<file path="src/rtl/interboard_tx_sched_if.sv">
// Requester and link signals of the interboard transmit scheduler.
// master = scheduler side, slave = requesters plus the link partner.
interface interboard_tx_sched_if #(
    parameter int NREQ = 2
) ();
    logic [NREQ-1:0]   req_en;
    logic [3*NREQ-1:0] req_msg_type;
    logic [5*NREQ-1:0] req_number;
    logic [NREQ-1:0]   req_busy;
    logic [NREQ-1:0]   req_done;
    logic [NREQ-1:0]   req_fail;
    logic              tx_valid;
    logic [2:0]        tx_msg_type;
    logic [4:0]        tx_number;
    logic              tx_ready;
    logic              link_err;

    modport master (
        input  req_en, req_msg_type, req_number, tx_ready,
        output req_busy, req_done, req_fail, tx_valid, tx_msg_type, tx_number, link_err
    );

    modport slave (
        output req_en, req_msg_type, req_number, tx_ready,
        input  req_busy, req_done, req_fail, tx_valid, tx_msg_type, tx_number, link_err
    );
endinterface

</file>
<file path="src/rtl/interboard_tx_sched.sv">
// Round-robin scheduler for the single interboard transmit link: one holding buffer
// per requester, valid/ready handshake with timeout/retry/drop, enforced idle gap.
module interboard_tx_sched #(
    parameter int NREQ      = 2,
    parameter int TIMEOUT   = 1000,
    parameter int MAX_RETRY = 3,
    parameter int GAP       = 4
) (
    input  logic                  i_clk,
    input  logic                  i_rst_n,
    input  logic                  i_interboard_rst,
    interboard_tx_sched_if.master bus
);
    localparam int IDX_W  = (NREQ > 1) ? $clog2(NREQ) : 1;
    localparam int WAIT_W = ($clog2(TIMEOUT + 1) > 0) ? $clog2(TIMEOUT + 1) : 1;
    localparam int RTRY_W = ($clog2(MAX_RETRY + 1) > 0) ? $clog2(MAX_RETRY + 1) : 1;
    localparam int GAP_W  = ($clog2(GAP + 1) > 0) ? $clog2(GAP + 1) : 1;

    typedef enum logic [1:0] {
        S_IDLE,
        S_SEND,
        S_RETRY,
        S_GAP
    } state_t;

    state_t              r_state;
    state_t              w_state_nx;
    logic [IDX_W-1:0]    r_grant;
    logic [IDX_W-1:0]    w_grant_nx;
    logic [IDX_W-1:0]    r_ptr;
    logic [IDX_W-1:0]    w_ptr_nx;
    logic [WAIT_W-1:0]   r_wait;
    logic [WAIT_W-1:0]   w_wait_nx;
    logic [RTRY_W-1:0]   r_retry;
    logic [RTRY_W-1:0]   w_retry_nx;
    logic [GAP_W-1:0]    r_gap;
    logic [GAP_W-1:0]    w_gap_nx;
    logic                r_link_err;
    logic                w_link_err_nx;

    logic [NREQ-1:0]     r_busy;
    logic [2:0]          r_type [NREQ];
    logic [4:0]          r_num  [NREQ];

    logic [NREQ-1:0]     w_done;
    logic [NREQ-1:0]     w_fail;
    logic [NREQ-1:0]     w_release;
    logic [NREQ-1:0]     w_take;
    logic                w_tx_valid;
    logic [IDX_W:0]      w_pick;
    logic                w_pick_vld;
    logic [IDX_W-1:0]    w_pick_idx;

    // First occupied buffer at or after the pointer; MSB flags that one was found.
    function automatic logic [IDX_W:0] f_pick(input logic [NREQ-1:0] busy,
                                              input logic [IDX_W-1:0] ptr);
        logic [IDX_W:0]   res;
        logic [IDX_W-1:0] idx;
        res = '0;
        for (int k = NREQ - 1; k >= 0; k--) begin
            idx = IDX_W'((int'(ptr) + k) % NREQ);
            if (busy[idx]) res = {1'b1, idx};
        end
        return res;
    endfunction

    assign w_pick     = f_pick(r_busy, r_ptr);
    assign w_pick_vld = w_pick[IDX_W];
    assign w_pick_idx = w_pick[IDX_W-1:0];

    always_comb begin
        w_state_nx    = r_state;
        w_grant_nx    = r_grant;
        w_ptr_nx      = r_ptr;
        w_wait_nx     = r_wait;
        w_retry_nx    = r_retry;
        w_gap_nx      = r_gap;
        w_link_err_nx = r_link_err;
        w_done        = '0;
        w_fail        = '0;
        w_tx_valid    = 1'b0;
        case (r_state)
            S_IDLE: begin
                if (w_pick_vld) begin
                    w_grant_nx = w_pick_idx;
                    w_ptr_nx   = IDX_W'((int'(w_pick_idx) + 1) % NREQ);
                    w_wait_nx  = '0;
                    w_state_nx = S_SEND;
                end
            end
            S_SEND: begin
                w_tx_valid = 1'b1;
                if (bus.tx_ready) begin
                    w_done[r_grant] = 1'b1;
                    w_gap_nx        = '0;
                    w_state_nx      = S_GAP;
                end else if (r_wait == WAIT_W'(TIMEOUT - 1)) begin
                    w_state_nx = S_RETRY;
                end else begin
                    w_wait_nx = r_wait + 1'b1;
                end
            end
            S_RETRY: begin
                if (r_retry < RTRY_W'(MAX_RETRY)) begin
                    w_retry_nx = r_retry + 1'b1;
                    w_wait_nx  = '0;
                    w_state_nx = S_SEND;
                end else begin
                    w_fail[r_grant] = 1'b1;
                    w_link_err_nx   = 1'b1;
                    w_gap_nx        = '0;
                    w_state_nx      = S_GAP;
                end
            end
            S_GAP: begin
                if (r_gap == GAP_W'(GAP - 1)) begin
                    w_gap_nx   = '0;
                    w_wait_nx  = '0;
                    w_retry_nx = '0;
                    w_state_nx = S_IDLE;
                end else begin
                    w_gap_nx = r_gap + 1'b1;
                end
            end
            default: w_state_nx = S_IDLE;
        endcase
        // An in-flight message abandoned by the synchronous clear reports nothing.
        if (i_interboard_rst) begin
            w_done = '0;
            w_fail = '0;
        end
    end

    always_ff @(posedge i_clk or negedge i_rst_n) begin
        if (!i_rst_n) begin
            r_state    <= S_IDLE;
            r_grant    <= '0;
            r_ptr      <= '0;
            r_wait     <= '0;
            r_retry    <= '0;
            r_gap      <= '0;
            r_link_err <= 1'b0;
        end else if (i_interboard_rst) begin
            r_state    <= S_IDLE;
            r_grant    <= '0;
            r_ptr      <= '0;
            r_wait     <= '0;
            r_retry    <= '0;
            r_gap      <= '0;
            r_link_err <= 1'b0;
        end else begin
            r_state    <= w_state_nx;
            r_grant    <= w_grant_nx;
            r_ptr      <= w_ptr_nx;
            r_wait     <= w_wait_nx;
            r_retry    <= w_retry_nx;
            r_gap      <= w_gap_nx;
            r_link_err <= w_link_err_nx;
        end
    end

    // A buffer completing this cycle may be refilled in the same cycle.
    assign w_release = w_done | w_fail;
    assign w_take    = bus.req_en & (~r_busy | w_release);

    always_ff @(posedge i_clk or negedge i_rst_n) begin
        if (!i_rst_n) begin
            r_busy <= '0;
        end else if (i_interboard_rst) begin
            r_busy <= '0;
        end else begin
            r_busy <= (r_busy & ~w_release) | w_take;
        end
    end

    always_ff @(posedge i_clk) begin
        for (int i = 0; i < NREQ; i++) begin
            if (w_take[i]) begin
                r_type[i] <= bus.req_msg_type[3*i +: 3];
                r_num[i]  <= bus.req_number[5*i +: 5];
            end
        end
    end

    assign bus.tx_valid    = w_tx_valid;
    assign bus.tx_msg_type = w_tx_valid ? r_type[r_grant] : 3'd0;
    assign bus.tx_number   = w_tx_valid ? r_num[r_grant] : 5'd0;
    assign bus.req_busy    = r_busy;
    assign bus.req_done    = w_done;
    assign bus.req_fail    = w_fail;
    assign bus.link_err    = r_link_err;
endmodule
</file>
<file path="src/flat_wrapper.sv">
// flat-port wrapper written by rule: the top's interface ports become plain ports
module interboard_tx_sched_flat 
#(
    parameter int NREQ      = 2,
    parameter int TIMEOUT   = 1000,
    parameter int MAX_RETRY = 3,
    parameter int GAP       = 4
)
  (i_clk, i_rst_n, i_interboard_rst, bus_req_en, bus_req_msg_type, bus_req_number, bus_tx_ready, bus_req_busy, bus_req_done, bus_req_fail, bus_tx_valid, bus_tx_msg_type, bus_tx_number, bus_link_err);
  interboard_tx_sched_if #(.NREQ(NREQ)) bus_i ();
  input  logic i_clk;
  input  logic i_rst_n;
  input  logic i_interboard_rst;
  input wire logic [$bits(bus_i.req_en)-1:0] bus_req_en;
  input wire logic [$bits(bus_i.req_msg_type)-1:0] bus_req_msg_type;
  input wire logic [$bits(bus_i.req_number)-1:0] bus_req_number;
  input wire logic [$bits(bus_i.tx_ready)-1:0] bus_tx_ready;
  output wire logic [$bits(bus_i.req_busy)-1:0] bus_req_busy;
  output wire logic [$bits(bus_i.req_done)-1:0] bus_req_done;
  output wire logic [$bits(bus_i.req_fail)-1:0] bus_req_fail;
  output wire logic [$bits(bus_i.tx_valid)-1:0] bus_tx_valid;
  output wire logic [$bits(bus_i.tx_msg_type)-1:0] bus_tx_msg_type;
  output wire logic [$bits(bus_i.tx_number)-1:0] bus_tx_number;
  output wire logic [$bits(bus_i.link_err)-1:0] bus_link_err;
  assign bus_i.req_en = bus_req_en;
  assign bus_i.req_msg_type = bus_req_msg_type;
  assign bus_i.req_number = bus_req_number;
  assign bus_i.tx_ready = bus_tx_ready;
  assign bus_req_busy = bus_i.req_busy;
  assign bus_req_done = bus_i.req_done;
  assign bus_req_fail = bus_i.req_fail;
  assign bus_tx_valid = bus_i.tx_valid;
  assign bus_tx_msg_type = bus_i.tx_msg_type;
  assign bus_tx_number = bus_i.tx_number;
  assign bus_link_err = bus_i.link_err;
  interboard_tx_sched #(.NREQ(NREQ), .TIMEOUT(TIMEOUT), .MAX_RETRY(MAX_RETRY), .GAP(GAP)) u_core (.i_clk(i_clk), .i_rst_n(i_rst_n), .i_interboard_rst(i_interboard_rst), .bus(bus_i));
endmodule
</file>
<file path="config.mk">
export PLATFORM = ihp-sg13g2
export DESIGN_NAME = interboard_tx_sched_flat
export DESIGN_NICKNAME = d
export VERILOG_FILES = /design/src/rtl/interboard_tx_sched_if.sv /design/src/rtl/interboard_tx_sched.sv /design/src/flat_wrapper.sv
export SDC_FILE = /design/constraint.sdc
export NUM_CORES = 1
export LEC_CHECK = 0
export ABC_AREA = 1
export BUFFER_PORTS_ARGS = -buffer_cell sg13g2_buf_2
export CORE_ASPECT_RATIO = 0.7
export CORE_MARGIN = 25
export CORE_UTILIZATION = 55
export CTS_CLUSTER_SIZE = 4
export DETAILED_ROUTE_END_ITERATION = 8
export PLACE_DENSITY_LB_ADDON = 0.25
export SLEW_MARGIN = 20
export SYNTH_ARGS = -nofsm -noshare
export SYNTH_HDL_FRONTEND = slang
export SYNTH_SLANG_ARGS = --single-unit
</file>
<file path="constraint.sdc">
create_clock -name i_clk -period 1.3 [get_ports i_clk]
set_input_delay 0.26 -clock i_clk [delete_from_list [all_inputs] [get_ports i_clk]]
set_output_delay 0.26 -clock i_clk [all_outputs]
set_load 0.03 [all_outputs]
</file>
# --- Word-level counts from Yosys, hierarchy flattened ---
# Memories as Yosys holds them, arrays and structs flattened.
# Index checks and enable logic that the tools add are counted.
op_classes:
  reduce_logical: 13
  bitwise: 7
  n_eq_ne: 14
  muxes: 53
  magnitude_cmp: 5
  addsub: 5
op_table:
  columns: ["operator", "count"]
  rows:
  - ["$mux 10", 6]
  - ["$pmux 10 s4", 1]
  - ["$mux 2", 17]
  - ["$mux 1", 19]
  - ["$mux 3", 5]
  - ["$ne 3x3->1 const B", 4]
  - ["$add 10x1->10 const B", 1]
  - ["$eq 10x10->1 const B", 1]
  - ["$ne 3x2->1 const B", 3]
  - ["$pmux 3 s3", 1]
  - ["$reduce_and 3->1", 3]
  - ["$pmux 2 s4", 1]
  - ["$lt 1x2->1 const B", 3]
  - ["$or 2x2->2", 3]
  - ["$reduce_bool 2->1", 3]
  - ["$mux 5", 1]
  - ["$reduce_and 5->1", 1]
  - ["$and 2x2->2", 2]
  - ["$eq 2x2->1 const B", 2]
  - ["$ne 4x3->1 const B", 1]
  - ["$not 2->2", 2]
  - ["$pmux 2 s2", 1]
  - ["$reduce_and 2->1", 2]
  - ["$reduce_bool 4->1", 1]
  - ["other kinds (12)", 13]
totals:
  output_inout_bits: 16
  ramBits: 16
  memories: 2
  register_bits: 22
mem_list:
  columns: ["name", "depth", "word_bits", "read_ports", "rd_ports_with_merged_regs", "wr", "line", "text"]
  rows:
  - ["u_core.r_num", 2, 5, 1, 0, 2, "interboard_tx_sched.sv:43", "logic [4:0] r_num [NREQ];"]
  - ["u_core.r_type", 2, 3, 1, 0, 2, "interboard_tx_sched.sv:42", "logic [2:0] r_type [NREQ];"]

# --- Longest topological paths before layout ---
# Gate-level depths: netlist (run 1).
depth:
  word_depth: 12
  ltp_mapped: 10
  ltp_nobuf: 9

# --- Worst setup path after synthesis (run 1) ---
# Ideal clock, no wire load.
synth_timing:
  path_kind: "input-to-reg"
  start: "input i_interboard_rst"
  end: "memory u_core.r_num[0][1]"
  path_stages: 7
  arrival_time_ns: 1.102
  setup_time_ns: 0.126
  slack_ns: 0.072
  path_cell_list: "nor2_2 nand3_1 nor2_1 nand3b_1 nand2_2 buf_8 o21ai_1"
synth_lines:
  columns: ["element", "line", "text"]
  rows:
  - ["start: declaration", "flat_wrapper.sv:13", "input logic i_interboard_rst;"]
  - ["end: declaration", "interboard_tx_sched.sv:43", null]

# --- Final worst setup path (run 1) ---
layout_timing:
  start: "register u_core.r_state[0]"
  end: "output bus_req_fail[0]"
layout_via:
  elab_chain_cells: 3
layout_lines:
  columns: ["element", "line", "text"]
  rows:
  - ["start: declaration", "interboard_tx_sched.sv:26", "state_t r_state;"]
  - ["start signal: assignment", "interboard_tx_sched.sv:152", "r_state <= w_state_nx;"]
  - ["$eq 2x2->1", "interboard_tx_sched.sv:82", "case (r_state)"]
  - ["$mux 2", "interboard_tx_sched.sv:82", null]
  - ["$mux 2", "interboard_tx_sched.sv:128", "if (i_interboard_rst) begin"]
  - ["end: declaration", "flat_wrapper.sv:20", "output wire logic [$bits(bus_i.req_fail)-1:0] bus_req_fail;"]
# Every way passes these cells.

==> impl_metrics.tcl, run 1 <==
set metrics [dict create \
    status "finished clean" \
    place_congestion 0.530 \
    p_per_area_nw_per_um2 778 \
    root_buffer "buf_4" \
    tightest_slew_ns 0.278 \
    die-height_um 116 \
    hold_viol 0 \
    grt-ovfl-total 0 \
    hp-class "in2reg" \
    use_metal4 0 \
    n_antenna_cell 0 \
    synth-seq-cells 38 \
    ys_seq_area_frac 0.542 \
    clk_latency_ns 0.22 \
    ys_types 24 \
    synthesis.area_um2 3430 \
    skew_ns 0.00366 \
    slew_headroom 0.889 \
    drv_slew 0 \
    core_area_um2 6010 \
    via_per_inst 5.23 \
    dieArea_um2 16800 \
    period_minus_slack_ns 1.21 \
    wl_metal4_um 49 \
    start_util 0.571 \
    port_buffers 37 \
    fanout_violations 0 \
    clock-sinks 38 \
    grt_antenna_before_repair 0 \
    slowest_stage "dfrbpq_2" \
    final_core_util 0.693 \
    drtAntennaViolNets 0 \
    clkSlewWorstSetupHoldPaths_ns 0.04 \
    route.metal3.wl_mm 2.91 \
    cts-htree-levels 3 \
    vdd_ir_drop_max_mv 5.70 \
    grt_pass1_wl_mm 9.80 \
    syn_area_per_cell_um2 15.0 \
    critPathKind "reg2out" \
    dp_hpwl_mm 5.11 \
    drc_errors 0 \
    cp_max_fo 6 \
    num_io_pins 38 \
    slowest_delay_ns 0.22 \
    setup_violations 0 \
    metal3_usage 0.0863 \
    arrival_ns 0.95 \
    wl_metal2_mm 3.22 \
    syn_inst 229 \
    drive_gt1_frac 0.227 \
    fin_crit_sh 0.929 \
    maxCapViolCount 0 \
    synth_warnings 1 \
    drtIter0Drc 108 \
    final_cells 308 \
    rows 17 \
    path_cells "nor2_2 -> nand3_1 -> inv_2 -> nand2_2 -> inv_1 -> buf_4" \
    track_usage 0.0524 \
    tap_cells 0 \
    final_cell_mix "37 x buf_2, 36 x inv_1, 35 x dfrbpq_1" \
    cts_hold_buf 0 \
    crit_required_ns 1.04 \
    r2r_slack_ns 0.13 \
    die_w_um 144 \
    grt_most_used_layer "Metal2" \
    use_metal2 0.128 \
    grt_pass1_vias 1626 \
    dr.pass1.iters 4 \
    cts_tree "built" \
    wl_per_cell_um 20.1 \
    routed_wl_mm 6.18 \
    p_leak_nw 134 \
    dp.cells 290 \
    via_count 1611 \
    final_nets 330 \
    area_delta_synth_final_pct 21.3 \
    grt_start_max_net_pins 9 \
    cts_buffer_depth 2 \
    start_kind "register" \
    final_common_cell "buf_2" \
    clock.fmax_mhz 828 \
    cp-end-kind "primary output" \
    numCtsBuffers 9 \
]
## critical path: cells and delay by family (launching register included)
family	cells	cell delay (ns)
DFF	1	0.22
buffers and inverters	3	0.23
and+or+nand+nor	3	0.28
## repair_timing
action | CTS | global route
resized for setup | 3 | 11
endpoints found under the hold margin | 0 | 0
gates cloned | 0 | 0
setup buffers | 0 | 7
endpoints found under the setup margin | 9 | 16
pin swaps | 0 | 2
## logic make-up (layout without fill, tap and decap cells)
kind of cell           count (synthesis)  count (layout)  synth area share
AND/OR/NAND/NOR                       92              92             0.224
AO/OA/AOI/OAI                         56              56             0.151
buffers and inverters                 41             105            0.0771
flip-flops                            38              38             0.542
other                                  1              16           0.00211
XOR/XNOR                               1               1           0.00423
## through the flow
| stage | total power [mW] | hold WS [ns] | setup WS (ns) | cell area, µm² | setup TNS, ns |
|---|---|---|---|---|---|
| floorplan | 2.42 | 0.261 | 0.0718 | 3540 | 0 |
| global placement | 2.65 | 0.273 | 0.0383 | 3920 | 0 |
| detailed placement | 2.68 | 0.281 | -0.00785 | 3920 | -0.0136 |
| CTS | 3.19 | 0.197 | 0.0192 | 4070 | 0 |
| global route | 3.41 | 0.191 | -0.0228 | 4170 | -0.0228 |
| finish | 3.24 | 0.208 | 0.0927 | 4170 | 0 |
## final cells by class
type	count	area, µm²
tie	16	116
inverter	38	214
sequential	38	1870
timing repair buffer	56	512
clock inverter	2	10.9
multi-input combinational	149	1320
clock buffer	9	131
fill	315	1850
## Yosys cell counts
library cell | instances | area, µm²
a21o_1 | 1 | 12.7
nand4_1 | 1 | 10.9
nor2_2 | 4 | 43.5
xnor2_1 | 1 | 14.5
a221oi_1 | 1 | 14.5
nand3_1 | 10 | 90.7
buf_1 | 1 | 7.26
tiehi | 1 | 7.26
nor2b_2 | 2 | 25.4
a21oi_1 | 31 | 281
and2_1 | 1 | 9.07
nor2b_1 | 5 | 45.4
nand3b_1 | 3 | 38.1
nor4_1 | 1 | 10.9
nand2b_1 | 1 | 9.07
nor2_1 | 28 | 203
nand2_1 | 27 | 196
o21ai_1 | 23 | 209
dfrbpq_1 | 38 | 1860
nand2_2 | 3 | 32.7
buf_8 | 2 | 47.2
inv_1 | 36 | 196
inv_2 | 2 | 14.5
nor3_1 | 6 | 54.4
## state kept, by name, indices dropped and copies added (netlist names)
name and count:
u_core.r_grant 1, u_core.r_state 2, u_core.r_type 6, u_core.r_retry 2
u_core.bus.req_busy 2, u_core.r_ptr 1, u_core.r_wait 10, u_core.r_gap 3
u_core.r_num 10, u_core.bus.link_err 1
## power breakdown
part	switching [mW]	internal, mW
clock	0.251	0.258
combinational	0.506	0.295
sequential	0.0982	1.83
## metal layers
metal   share of wire  vias to the layer above
Metal2           0.52                      688
Metal4         0.0079                        0
Metal5              0                        -
Metal3           0.47                       12
Metal1              -                      911
## final timing paths
check / end / cells after the start / from
worst max-delay path: bus_req_fail[0] / 6 / u_core.r_state[0]$_DFFE_PN0P_
worst min-delay path: u_core.r_num[0][2]$_DFFE_PP_ / 3 / bus_req_number[2]
worst max register to register: u_core.r_state[0]$_DFFE_PN0P_ / 10 / u_core.r_state[1]$_DFFE_PN0P_
worst min register to register: u_core.r_gap[2]$_DFFE_PN0P_ / 2 / u_core.r_gap[2]$_DFFE_PN0P_
max in group asynchronous: u_core.r_wait[3]$_DFFE_PN0P_ / 2 / i_rst_n
min in group asynchronous: u_core.r_retry[0]$_DFFE_PN0P_ / 1 / i_rst_n
Note: power is estimated with default switching activity, not from simulation.
==> run 2: changes to the inputs <==
--- a/config.mk
+++ b/config.mk
@@ -9,7 +9,8 @@
 export BUFFER_PORTS_ARGS = -buffer_cell sg13g2_buf_2
 export CORE_ASPECT_RATIO = 0.7
 export CORE_MARGIN = 25
-export CORE_UTILIZATION = 55
+export CORE_UTILIZATION = 57
+export CTS_BUF_LIST = sg13g2_buf_8
 export CTS_CLUSTER_SIZE = 4
 export DETAILED_ROUTE_END_ITERATION = 8
 export PLACE_DENSITY_LB_ADDON = 0.25
==> run 2 against run 1 <==
  * Final area decreased by 0.13%
  * First-iteration DRC count decreased by 31%
  * Hold slack improved by 0.059 ns
  * Die area decreased by 2.2%
  * Fmax increased by 0.25%
  * Register-to-register slack about the same
  * Critical path depth unchanged
  * Flip-flop and latch count unchanged
  * Sequential share of layout area about the same
  * Critical endpoint is now bus_tx_number[4]
  * Highest routed layer unchanged
==> impl_metrics.tcl, run 2 (same netlist as run 1, synthesis figures left out) <==
set metrics [dict create \
    maxCapViolCount 0 \
    slew_headroom 0.911 \
    pwr-share-comb 0.215 \
    skew_ns 0.00378 \
    grt-ovfl-total 0 \
    grt_pass1_wl_mm 9.89 \
    drv_slew 0 \
    wl_per_cell_um 20.3 \
    fill_cells 253 \
    crit_required_ns 1.04 \
    start_util 0.616 \
    cts_hold_buf 0 \
    clkSlewWorstSetupHoldPaths_ns 0.03 \
    cts_buffer_depth 2 \
    n_antenna_cell 0 \
    timing.setup.tns_ns 0 \
    dr.pass1.iters 4 \
    drive_gt1_frac 0.209 \
    drc_errors 0 \
    place_congestion 0.543 \
    tightest_slew_ns 0.222 \
    routed_wl_mm 6.15 \
    path_cells "nand2_2 -> inv_1 -> buf_4 -> o21ai_1 -> a21oi_1 -> buf_2" \
    tap_cells 0 \
    via_per_inst 5.38 \
    worstHoldStart "bus_req_number[9]" \
    p_per_area_nw_per_um2 837 \
    final_common_cell "buf_2" \
    vdd_ir_drop_max_mv 8.05 \
    final_cell_mix "38 x buf_2, 37 x dfrbpq_1, 36 x inv_1" \
    r2r-end "u_core.r_wait[7]$_DFFE_PN0P_" \
    p_leak_nw 114 \
    status "finished clean" \
    wl_metal4_um 68 \
    hp-class "in2reg" \
    die_w_um 143 \
    drtIter0Drc 75 \
    slowest_stage "dfrbpq_1" \
    dp.cells 290 \
    root_buffer "buf_8" \
    wl_metal2_mm 3.17 \
    pwr-share-seq 0.554 \
    core_area_um2 5570 \
    area_delta_synth_final_pct 21.1 \
    fin_crit_sh 0.926 \
    grt_start_max_net_pins 9 \
    power_switching_mw 0.876 \
    cts_tree "built" \
    critPathKind "reg2out" \
    drtAntennaViolNets 0 \
    p_sw_frac 0.252 \
    dieArea_um2 16400 \
    die-height_um 115 \
    clock.fmax_mhz 830 \
    multi_input_area_um2 1300 \
    clk_latency_ns 0.17 \
    route.metal3.wl_mm 2.91 \
    final_cells 302 \
    dp_hpwl_mm 5.07 \
    num_io_pins 38 \
    register_area_um2 1860 \
    r2r-start "u_core.r_state[0]$_DFFE_PN0P_" \
    setup_violations 0 \
    cp_max_fo 8 \
    period_minus_slack_ns 1.20 \
    r2r_cells 9 \
    grt_pass1_vias 1691 \
    numCtsBuffers 9 \
    start_kind "register" \
    worst_hold_path.endpoint "u_core.r_num[1][4]$_DFFE_PP_" \
    whs_ns 0.267 \
    hold_path_depth 3 \
    cp-end-kind "primary output" \
    reg.largest.list "u_core.r_num: 10 flops, u_core.r_wait: 10 flops, u_core.r_type: 6 flops" \
    r2r_slack_ns 0.12 \
    port_buffers 37 \
    clkPwrFrac 0.232 \
    clock-sinks 38 \
    hold_viol 0 \
    rows 16 \
    fanout_violations 0 \
    slowest_delay_ns 0.24 \
    grt_antenna_before_repair 0 \
    p_int_mw 2.61 \
    arrival_ns 0.94 \
    cts-htree-levels 3 \
    track_usage 0.0554 \
    final_nets 324 \
    via_count 1625 \
]
run 2: changes by cell type in the layout (fill, tap and decap cells not counted):
cell / before / now
buf_4: 12 / 1
buf_8: 1 / 9
buf_1: 15 / 11
nand2_1: 23 / 26
nand2_2: 7 / 4
dfrbpq_1: 35 / 37
dfrbpq_2: 3 / 1
buf_2: 37 / 38
run 2: layout make-up:
class,instances,area share
clock buffer,9,0.0510
timing repair buffer,50,0.106
sequential,38,0.448
clock inverter,2,0.00262
multi-input combinational,149,0.314
tie,16,0.0279
inverter,38,0.0515
run 2: metrics by stage:
step | power (mW) | area, µm² | utilization | worst slack (ns)
final | 3.48 | 4160 | 0.746 | 0.0957
after global routing | 3.67 | 4160 | 0.746 | -0.00465
after CTS | 3.48 | 4140 | 0.742 | 0.0167
after detailed placement | 2.66 | 3910 | 0.702 | -0.00447
after global placement | 2.65 | 3910 | 0.702 | 0.0422
after floorplan | 2.42 | 3540 | - | 0.0718
run 2: critical path: cells and delay by family (launching register included):
| family | cells | cell delay, ns |
|---|---|---|
| compound gates | 2 | 0.15 |
| flops | 1 | 0.24 |
| buf+inv | 3 | 0.29 |
| simple gates | 1 | 0.09 |
run 2: timing repair:
action	4_1_cts	5_1_grt
setup endpoints to repair	3	14
pin swaps	0	1
setup buffers	0	1
gates resized for setup	1	6
run 2: worst max path at each step:
stage	start	to	slack [ns]	cells after the start
2_1_floorplan	i_interboard_rst	u_core.r_num[0][1]$_DFFE_PP_	0.07	7
3_3_place_gp	i_interboard_rst	u_core.r_type[1][1]$_DFFE_PP_	0.04	9
3_5_place_dp	i_interboard_rst	u_core.r_num[1][0]$_DFFE_PP_	-0.004	8
4_1_cts	u_core.r_state[1]$_DFFE_PN0P_	bus_tx_number[4]	0.02	7
5_1_grt	u_core.r_state[0]$_DFFE_PN0P_	u_core.r_state[0]$_DFFE_PN0P_	-0.005	9
6_report	u_core.r_state[0]$_DFFE_PN0P_	bus_tx_number[4]	0.1	6
run 2: power groups by stage:
stage	Clock, mW	Combinational, mW	Sequential [mW]
after floorplan	0	0.498	1.92
after global placement	0	0.720	1.93
after detailed placement	0	0.727	1.94
after CTS	0.824	0.734	1.92
after global routing	0.870	0.846	1.95
final	0.806	0.748	1.93
run 2: metal layers:
layer / vias to the layer above / GRT usage / part of all wire
Metal1: 902 / - / -
Metal2: 703 / 0.133 / 0.52
Metal3: 20 / 0.0933 / 0.47
Metal4: 0 / 0 / 0.011
Metal5: - / 0 / 0
